**src/rtl/image_streamer_if.sv**
```systemverilog
// Receiver-side pin bundle of the accelerator image-input protocol.
// The streamer is the master; the accelerator (or its model) is the slave.
interface image_streamer_if;
   logic [6:0] data_out;
   logic       frame_n;
   logic       done_in;
   logic [3:0] bcd_in;

   modport master (
      output data_out,
      output frame_n,
      input  done_in,
      input  bcd_in
   );

   modport slave (
      input  data_out,
      input  frame_n,
      output done_in,
      output bcd_in
   );
endinterface

```
**src/rtl/image_streamer.sv**
```systemverilog
// Frames a 14x14 binary image as 28 seven-bit chunks, then waits for
// the accelerator's complete flag and captures its BCD classification.
module image_streamer #(
   parameter int unsigned GAP_CYCLES     = 2,
   parameter int unsigned TIMEOUT_CYCLES = 1023
) (
   input  logic         clk,
   input  logic         rst_n,
   input  logic         start,
   input  logic         abort,
   input  logic [195:0] image_in,
   image_streamer_if.master rx,
   output logic         busy,
   output logic         result_valid,
   output logic [3:0]   result_digit,
   output logic         result_error
);

   typedef enum logic [1:0] {
      S_IDLE,
      S_GAP,
      S_SEND,
      S_WAIT
   } state_e;

   localparam logic [3:0]  GAP_LAST = 4'(GAP_CYCLES - 1);
   localparam logic [15:0] TO_LAST  = 16'(TIMEOUT_CYCLES);
   localparam logic [4:0]  CHUNK_LAST = 5'd27;

   state_e       state_q;
   logic [195:0] sr_q;
   logic [3:0]   gap_q;
   logic [4:0]   chunk_q;
   logic [15:0]  wait_q;
   logic [6:0]   data_q;
   logic         frame_n_q;
   logic         busy_q;
   logic         valid_q;
   logic [3:0]   digit_q;
   logic         error_q;

   always_ff @(posedge clk or negedge rst_n) begin
      if (!rst_n) begin
         state_q   <= S_IDLE;
         sr_q      <= '0;
         gap_q     <= '0;
         chunk_q   <= '0;
         wait_q    <= '0;
         data_q    <= '0;
         frame_n_q <= 1'b0;
         busy_q    <= 1'b0;
         valid_q   <= 1'b0;
         digit_q   <= '0;
         error_q   <= 1'b0;
      end else begin
         valid_q <= 1'b0;
         if (abort) begin
            // Abort silently drops the frame; last result is kept.
            state_q   <= S_IDLE;
            data_q    <= '0;
            frame_n_q <= 1'b0;
            busy_q    <= 1'b0;
         end else begin
            unique case (state_q)
               S_IDLE: begin
                  if (start) begin
                     sr_q    <= image_in;
                     gap_q   <= '0;
                     chunk_q <= '0;
                     wait_q  <= '0;
                     busy_q  <= 1'b1;
                     state_q <= S_GAP;
                  end
               end
               S_GAP: begin
                  if (gap_q == GAP_LAST) begin
                     state_q   <= S_SEND;
                     frame_n_q <= 1'b1;
                     data_q    <= sr_q[6:0];
                     sr_q      <= sr_q >> 7;
                  end else begin
                     gap_q <= gap_q + 4'd1;
                  end
               end
               S_SEND: begin
                  if (chunk_q == CHUNK_LAST) begin
                     state_q <= S_WAIT;
                     data_q  <= '0;
                  end else begin
                     data_q  <= sr_q[6:0];
                     sr_q    <= sr_q >> 7;
                     chunk_q <= chunk_q + 5'd1;
                  end
               end
               S_WAIT: begin
                  wait_q <= wait_q + 16'd1;
                  // A done on the final count still counts as success.
                  if (rx.done_in) begin
                     valid_q   <= 1'b1;
                     digit_q   <= rx.bcd_in;
                     error_q   <= (rx.bcd_in > 4'd9);
                     state_q   <= S_IDLE;
                     frame_n_q <= 1'b0;
                     busy_q    <= 1'b0;
                  end else if (wait_q + 16'd1 == TO_LAST) begin
                     valid_q   <= 1'b1;
                     digit_q   <= 4'hF;
                     error_q   <= 1'b1;
                     state_q   <= S_IDLE;
                     frame_n_q <= 1'b0;
                     busy_q    <= 1'b0;
                  end
               end
            endcase
         end
      end
   end

   assign rx.data_out  = data_q;
   assign rx.frame_n   = frame_n_q;
   assign busy         = busy_q;
   assign result_valid = valid_q;
   assign result_digit = digit_q;
   assign result_error = error_q;

endmodule

```
**src/flat_wrapper.sv**
```systemverilog
// flat-port wrapper written by rule: the top's interface ports become plain ports
module image_streamer_flat 
#(
   parameter int unsigned GAP_CYCLES     = 2,
   parameter int unsigned TIMEOUT_CYCLES = 1023
)
  (clk, rst_n, start, abort, image_in, busy, result_valid, result_digit, result_error, rx_data_out, rx_frame_n, rx_done_in, rx_bcd_in);
  image_streamer_if rx_i ();
  input  logic clk;
  input  logic rst_n;
  input  logic start;
  input  logic abort;
  input  logic [195:0] image_in;
  output logic busy;
  output logic result_valid;
  output logic [3:0] result_digit;
  output logic result_error;
  output wire logic [$bits(rx_i.data_out)-1:0] rx_data_out;
  output wire logic [$bits(rx_i.frame_n)-1:0] rx_frame_n;
  input wire logic [$bits(rx_i.done_in)-1:0] rx_done_in;
  input wire logic [$bits(rx_i.bcd_in)-1:0] rx_bcd_in;
  assign rx_data_out = rx_i.data_out;
  assign rx_frame_n = rx_i.frame_n;
  assign rx_i.done_in = rx_done_in;
  assign rx_i.bcd_in = rx_bcd_in;
  image_streamer #(.GAP_CYCLES(GAP_CYCLES), .TIMEOUT_CYCLES(TIMEOUT_CYCLES)) u_core (.clk(clk), .rst_n(rst_n), .start(start), .abort(abort), .image_in(image_in), .rx(rx_i), .busy(busy), .result_valid(result_valid), .result_digit(result_digit), .result_error(result_error));
endmodule
```
**config.mk**
```make
export PLATFORM = ihp-sg13g2
export DESIGN_NAME = image_streamer_flat
export DESIGN_NICKNAME = d
export VERILOG_FILES = /design/src/rtl/image_streamer_if.sv /design/src/rtl/image_streamer.sv /design/src/flat_wrapper.sv
export SDC_FILE = /design/constraint.sdc
export NUM_CORES = 1
export LEC_CHECK = 0
export BUFFER_PORTS_ARGS = -buffer_cell sg13g2_buf_2
export CORE_MARGIN = 35
export CORE_UTILIZATION = 30
export DETAILED_ROUTE_END_ITERATION = 10
export GPL_TIMING_DRIVEN = 0
export HOLD_SLACK_MARGIN = 0.02
export PLACE_DENSITY = 0.49
export SLEW_MARGIN = 40
export SYNTH_ARGS = -nofsm -noshare
export SYNTH_HDL_FRONTEND = slang
export SYNTH_SLANG_ARGS = --single-unit
```
**constraint.sdc**
```tcl
create_clock -name clk -period 1.5 [get_ports clk]
set_clock_uncertainty 0.15 [all_clocks]
set_input_delay 0.3 -clock clk [delete_from_list [all_inputs] [get_ports clk]]
set_output_delay 0.3 -clock clk [all_outputs]
set_load 0.1 [all_outputs]
```
==> qor.yml, run 1 <==
run_status:
  status: "finished, violations left"
  violations: "negative setup slack"
finish:
  final_cell_area_sq_um: 28700
  instances_no_fill: 1323
  layout-drive-gt1-share_pct: 30.7
  antenna_cells: 0
  fin_nets: 1527
  syn_to_final_growth_pct: 31.0
setup_path:
  crit_type: "reg -> reg"
  cp_slowest_stage_delay_ns: 0.19
  required_ns: 1.53
  cp_slowest_cell: "dfrbpq_2"
  crit_fanout: 8
  cp-start-kind: "flip-flop"
  critical_path.top_delay_family: "buffers and inverters"
  cp-end-kind: "flip-flop"
  crit_arrival_ns: 1.73
  crit_top_cell: "buf_16"
  crit_chain: "nand4_1 > o21ai_1 > buf_1 > nor2_2 > o21ai_1 > buf_8 > buf_16 > buf_16 > buf_16 > buf_16 > mux2_1"
  cp_num_buf_inv: 6
floorplan:
  start_util_pct: 30.7
  taps: 0
  dieArea_sq_um: 116000
  num_rows: 70
  fp.dieH_microns: 340
  die_w_microns: 340
  core-area_sq_um: 71400
  io_pins: 220
place:
  post-place-ws_ns: -1.30
  post_dp_cell_area_sq_um: 24500
  port_buffers: 219
  hpwl_microns: 41700
  gp_congestion: 0.537
  placedCellCount: 1227
cts:
  root_buffer: "buf_8"
  clock-sinks: 238
  cts_buffer_depth: 3
  cts_tree: "done"
  clk_pin_slew_worst_paths_ns: 0.03
  clk_latency_ns: 0.31
  htreeDepth: 3
  cts_buffers: 39
drt:
  wl_metal2_microns: 27500
  drc: 0
  wl_per_cell_microns: 40.3
  drt-pass1-iter-count: 4
  drt_iter0_drc: 226
  vias_per_cell: 6.10
  wirelength_microns: 53300
  dr_wl_metal3_microns: 25500
  wl_metal4_microns: 314
  antenna_left: 0
  vias: 8068
logic_synthesis:
  syn-cell-area_sq_um: 21900
  syn_inst: 918
  synth_commonest_cells: "mux2_1, dfrbpq_1, o21ai_1"
  synth_nets: 1123
  synth_top_area_share_pct: 53.2
  yosys.area.top_type: "dfrbpq_1"
  ys_types: 35
  yosysSeqAreaShare_pct: 53.2
  ys.flop_type: "dfrbpq_1"
  ys_ff_latch: 238
  yosysMostFrequentCell: "mux2_1"
  synth_area_leaders: "dfrbpq_1, mux2_1, buf_16, o21ai_1, buf_8"
  syn_avg_cell_area_sq_um: 23.9
  yosysWarnings: 1
timing:
  finalCritPeriodShare_pct: 113
  period_needed_ns: 1.70
  timing.fmax_mhz: 589
  fin_setup_tns_ns: -31.65
  slew_violations: 0
  finalHoldViolCount: 0
  rsz0062_at_grt: "yes"
  finalSetupViolations: 196
  max_slew.worst_pin.slew_ns: 0.431
  drv_fanout: 0
  finalWorstSetupSlack_ns: -0.197
  slew_headroom_pct: 82.8
grt:
  grt_max_degree: 9
  gr-usage-all-layers_pct: 5.92
  grt_pass1_vias: 9255
  grt_overflow: 0
  antenna_found_initial: 0
  grt_pass1_wl_microns: 76000
power_and_ir_drop:
  p_leak_nw: 2930
  power_density_nw_per_um2: 1070
  peakVddDrop_uv: 15500
  power.total_mw: 30.7
job:
  max-cap-violations: 0
hold_path:
  worstHoldPathType: "in -> reg"
## power breakdown
group          internal [mW]  switching, mW  total, mW
Clock                   3.54           1.99       5.54
Sequential              12.6          0.983       13.5
Combinational           7.71           3.87       11.6
Total                   23.8           6.85       30.7
## worst reg2reg max path, stage by stage, from the launching register on
cell,delay (ns)
dfrbpq_2,0.19
nand4_1,0.13
o21ai_1,0.13
buf_1,0.11
nor2_2,0.04
o21ai_1,0.19
buf_8,0.15
buf_16,0.08
buf_16,0.09
buf_16,0.08
buf_16,0.07
mux2_1,0.16
## per-layer routing
layer,global-route usage [%],part of all wire [%]
Metal5,0,0
Metal2,13.5,52
Metal4,0,0.59
Metal3,10.4,48
## kinds of logic (layout without fill, tap and decap cells)
kind of cell    Yosys count  after routing  share of synthesized area, %
simple gates            118            118                          4.87
buf+inv                  85            490                          5.70
mux                     388            388                          32.2
xor+xnor                  2              2                         0.133
flops                   238            238                          53.2
compound gates           87             87                          3.89
## what timing repair did
item                                    in CTS  in global routing
endpoints found under the setup margin     288                230
setup buffers                               51                 24
pin swaps                                   14                 12
resized for setup                          185                 54
hold buffers                                 1                  0
hold endpoints to repair                     1                  0
## layout by cell type (no fill, tap or decap), types with 3 or more instances in the layout
cell type and n:
nor2_1 15, nand3_1 14, nand2_2 5, a21o_1 8, buf_2 245, nor3_1 5, buf_16 85, buf_1 82
nor2b_1 5, inv_1 23, nand2b_1 12, o21ai_1 48, or2_1 5, nand2_1 24, nand4_1 4, dfrbpq_1 233
nor2_2 4, mux2_1 388, dfrbpq_2 5, a221oi_1 4, nor4_2 3, buf_8 44, buf_4 8, and2_1 11
a21oi_1 22
## path summary, 6_finish.rpt
path                                            start                endpoint  slack, ns  depth (start not counted)
worst min register to register  u_core.rx.data_out[5]   u_core.rx.data_out[5]       0.13                          2
worst max-delay path                u_core.chunk_q[0]        u_core.sr_q[168]      -0.20                         11
worst min-delay path                     rx_bcd_in[0]  u_core.result_digit[0]       0.08                          4
worst max register to register      u_core.chunk_q[0]        u_core.sr_q[168]      -0.20                         11
min in group asynchronous                       rst_n         u_core.sr_q[14]       0.28                          2
max in group asynchronous                       rst_n         u_core.sr_q[79]       0.13                          6
## registers in the layout, summed over array words and instances, names as in the netlist
name / cells
u_core.gap_q: 4
u_core.result_digit: 4
u_core.chunk_q: 5
u_core.wait_q: 16
u_core.rx.data_out: 7
u_core.result_valid: 1
u_core.sr_q: 196
u_core.result_error: 1
u_core.busy: 1
u_core.rx.frame_n: 1
u_core.state_q: 2
## cell type report
cell class	count	area, sq um
clock inverter	1	7.26
sequential	238	11700
clock buffer	41	1660
timing repair buffer	365	4750
multi-input combinational	595	9040
fill	4243	42700
inverter	24	136
buffer	59	1430
## stage by stage
step / hold WS, ns / utilization (%)
global placement: 0.121 / 33.5
global route: 0.0449 / 40.2
finish: 0.0817 / 40.2
detailed placement: 0.125 / 34.4
floorplan: 0.120 / -
CTS: 0.0230 / 39.4
(Power assumes the default switching activity.)
==> run 2, diff against run 1 <==
--- a/config.mk
+++ b/config.mk
@@ -6,13 +6,14 @@
 export NUM_CORES = 1
 export LEC_CHECK = 0
 export BUFFER_PORTS_ARGS = -buffer_cell sg13g2_buf_2
+export CORE_ASPECT_RATIO = 1.4
 export CORE_MARGIN = 35
 export CORE_UTILIZATION = 30
+export CTS_CLUSTER_DIAMETER = 100
 export DETAILED_ROUTE_END_ITERATION = 10
 export GPL_TIMING_DRIVEN = 0
 export HOLD_SLACK_MARGIN = 0.02
 export PLACE_DENSITY = 0.49
-export SLEW_MARGIN = 40
 export SYNTH_ARGS = -nofsm -noshare
 export SYNTH_HDL_FRONTEND = slang
 export SYNTH_SLANG_ARGS = --single-unit
==> run 2 against run 1 <==
  * The flow still finishes with violations (negative setup slack)
  * Non-clock buffer count is 4 higher
  * Power is 0.36% higher
  * Final cell count up 0.38%
  * Critical path type is now in -> reg
  * Critical endpoint is now u_core.sr_q[45]
==> qor.yml, run 2 (synthesis gave the netlist of run 1 again) <==
drt:
  vias_per_cell: 6.15  # +0.86%
  wl_per_cell_microns: 40.7  # +0.92%
  wirelength_microns: 54000  # +1.3%
  antenna_left: 0  # unchanged
  vias: 8168  # +1.2%
  drc: 0  # unchanged
  drt_iter0_drc: 287  # +27%
  drt-pass1-iter-count: 4  # unchanged
floorplan:
  io_pins: 220  # unchanged
  taps: 0  # unchanged
  fp.dieH_microns: 390  # +15%
  core-area_sq_um: 71500  # +0.22%
  dieArea_sq_um: 116000  # +0.46%
  die_w_microns: 298  # -12%
  num_rows: 83  # +19%
  start_util_pct: 30.6  # -0.066 points
cts:
  clk_latency_ns: 0.27  # -0.04 ns
  cts_buffers: 39  # unchanged
  clock-sinks: 238  # unchanged
  cts_buffer_depth: 3  # unchanged
  cts_tree: "done"
  root_buffer: "buf_16"
  htreeDepth: 3  # unchanged
  clk_pin_slew_worst_paths_ns: 0.02  # about the same
timing:
  timing.fmax_mhz: 598  # +1.4%
  max_slew.worst_pin.slew_ns: 0.483  # +0.0520 ns
  finalSetupViolations: 207  # +5.6%
  slew_headroom_pct: 80.7  # -2.1 points
  period_needed_ns: 1.67  # -0.0238 ns
  finalWorstSetupSlack_ns: -0.173  # +0.0238 ns
  rsz0062_at_grt: "yes"
  drv_fanout: 0  # unchanged
  finalCritPeriodShare_pct: 112  # -1.6 points
  slew_violations: 0  # unchanged
  finalHoldViolCount: 0  # unchanged
place:
  post_dp_cell_area_sq_um: 24500  # unchanged
  port_buffers: 219  # unchanged
  gp_congestion: 0.557  # +3.6%
  hpwl_microns: 43000  # +3.0%
finish:
  largest_register: "u_core.sr_q"
  final_cell_mix: "mux2_1, buf_2, dfrbpq_1"
  largest_reg_flops: 196  # unchanged
  fin_nets: 1531  # +0.26%
  multi_input_area_sq_um: 9020  # -0.18%
  antenna_cells: 0  # unchanged
  fin_util_pct: 39.8  # -0.40 points
  syn_to_final_growth_pct: 30.0
  n_fill_cell: 4249  # +0.14%
  seq_area_sq_um: 11700  # about the same
  layout-drive-gt1-share_pct: 29.6  # -1.1 points
  final_common_cell: "mux2_1"
  final_cell_area_sq_um: 28500  # -0.77%
job:
  max-cap-violations: 0  # unchanged
grt:
  grt_max_degree: 9  # unchanged
  grt_pass1_vias: 9340  # +0.92%
  antenna_found_initial: 0  # unchanged
  grt_overflow: 0  # unchanged
  grt_pass1_wl_microns: 76800  # +1.1%
  gr-usage-all-layers_pct: 6.03  # +0.11 points
setup_path:
  critical_path.top_delay_family: "buffers and inverters"
  crit_arrival_ns: 1.67  # -0.06 ns
  cp_num_buf_inv: 9  # +3
  crit_chain: "buf_2 > buf_1 > buf_1 > inv_1 > o21ai_1 > buf_8 > buf_16 > buf_1 > buf_16 > buf_16 > mux2_1"
  crit_fanout: 8  # unchanged
  cp_slowest_stage_delay_ns: 0.21  # +0.02 ns
  cp_slowest_cell: "inv_1"
  cp-start-kind: "input pin"
  crit_type: "in -> reg"
  cp-end-kind: "flip-flop"
  required_ns: 1.50  # -0.03 ns
power_and_ir_drop:
  power_density_nw_per_um2: 1080  # +1.1%
  p_leak_nw: 2950  # +0.69%
  peakVddDrop_uv: 7960  # -49%
run_status:
  violations: "negative setup slack"
  status: "finished, violations left"
hold_path:
  worstHoldPathType: "in -> reg"
-- run 2: changes by cell type in the layout (fill, tap and decap cells not counted), sizes merged --
cell,delta
buf,+5
dlygate4sd3,-1
inv,+1
-- run 2: layer usage --
metal,GRT usage [%],routed length [microns],vias up
Metal5,0,7,-
Metal4,0,328,2
Metal2,13.0,25500,3781
Metal1,-,-,4310
Metal3,11.2,28100,75
-- run 2: worst register-to-register path, stage delays in order (launching register included) --
cell and delay [ns]:
dfrbpq_2 0.19, nand4_1 0.14, o21ai_1 0.16, nor2_2 0.07
o21ai_1 0.19, buf_8 0.15, buf_16 0.08, buf_1 0.11
buf_16 0.10, buf_16 0.07, mux2_1 0.15
-- run 2: what timing repair did --
action | in CTS | in global routing
cloned | 0 | 0
hold buffers | 0 | 0
setup buffers | 55 | 36
endpoints found under the setup margin | 266 | 231
resized for setup | 187 | 20
pin swaps | 15 | 12
-- run 2: area by class of cell --
cell class / count / share of cell area, %
Sequential cell: 238 / 41.0
Multi-Input combinational cell: 595 / 31.7
Timing Repair Buffer: 370 / 15.8
Clock buffer: 41 / 6.53
Buffer: 58 / 4.52
Inverter: 24 / 0.478
Clock inverter: 2 / 0.0382
-- run 2: worst paths after layout --
kind | startpoint | to | slack (ns) | cells past startpoint
worst max-delay path | abort | u_core.sr_q[45] | -0.17 | 11
worst min-delay path | rx_bcd_in[3] | u_core.result_error | 0.10 | 3
worst max register to register | u_core.chunk_q[0] | u_core.sr_q[45] | -0.17 | 10
worst min register to register | u_core.rx.data_out[0] | u_core.rx.data_out[0] | 0.13 | 2
max in group asynchronous | rst_n | u_core.wait_q[1] | 0.11 | 4
min in group asynchronous | rst_n | u_core.sr_q[65] | 0.39 | 2
-- run 2: power breakdown --
group          switching (mW)  internal, mW
sequential               1.02          12.6
clock                    2.03          3.98
combinational            3.84          7.32
-- run 2: per-stage QoR --
step	power (mW)	worst slack, ns	std cells	hold slack, ns	setup TNS, ns
floorplan	20.5	0.0608	918	0.120	0
global placement	22.5	-2.46	1137	0.122	-600.91
detailed placement	22.9	-1.36	1227	0.125	-230.16
CTS	30.8	-0.171	1317	0.0437	-23.95
global route	32.1	-0.266	1328	0.0520	-45.03
finish	30.8	-0.173	1328	0.102	-25.61
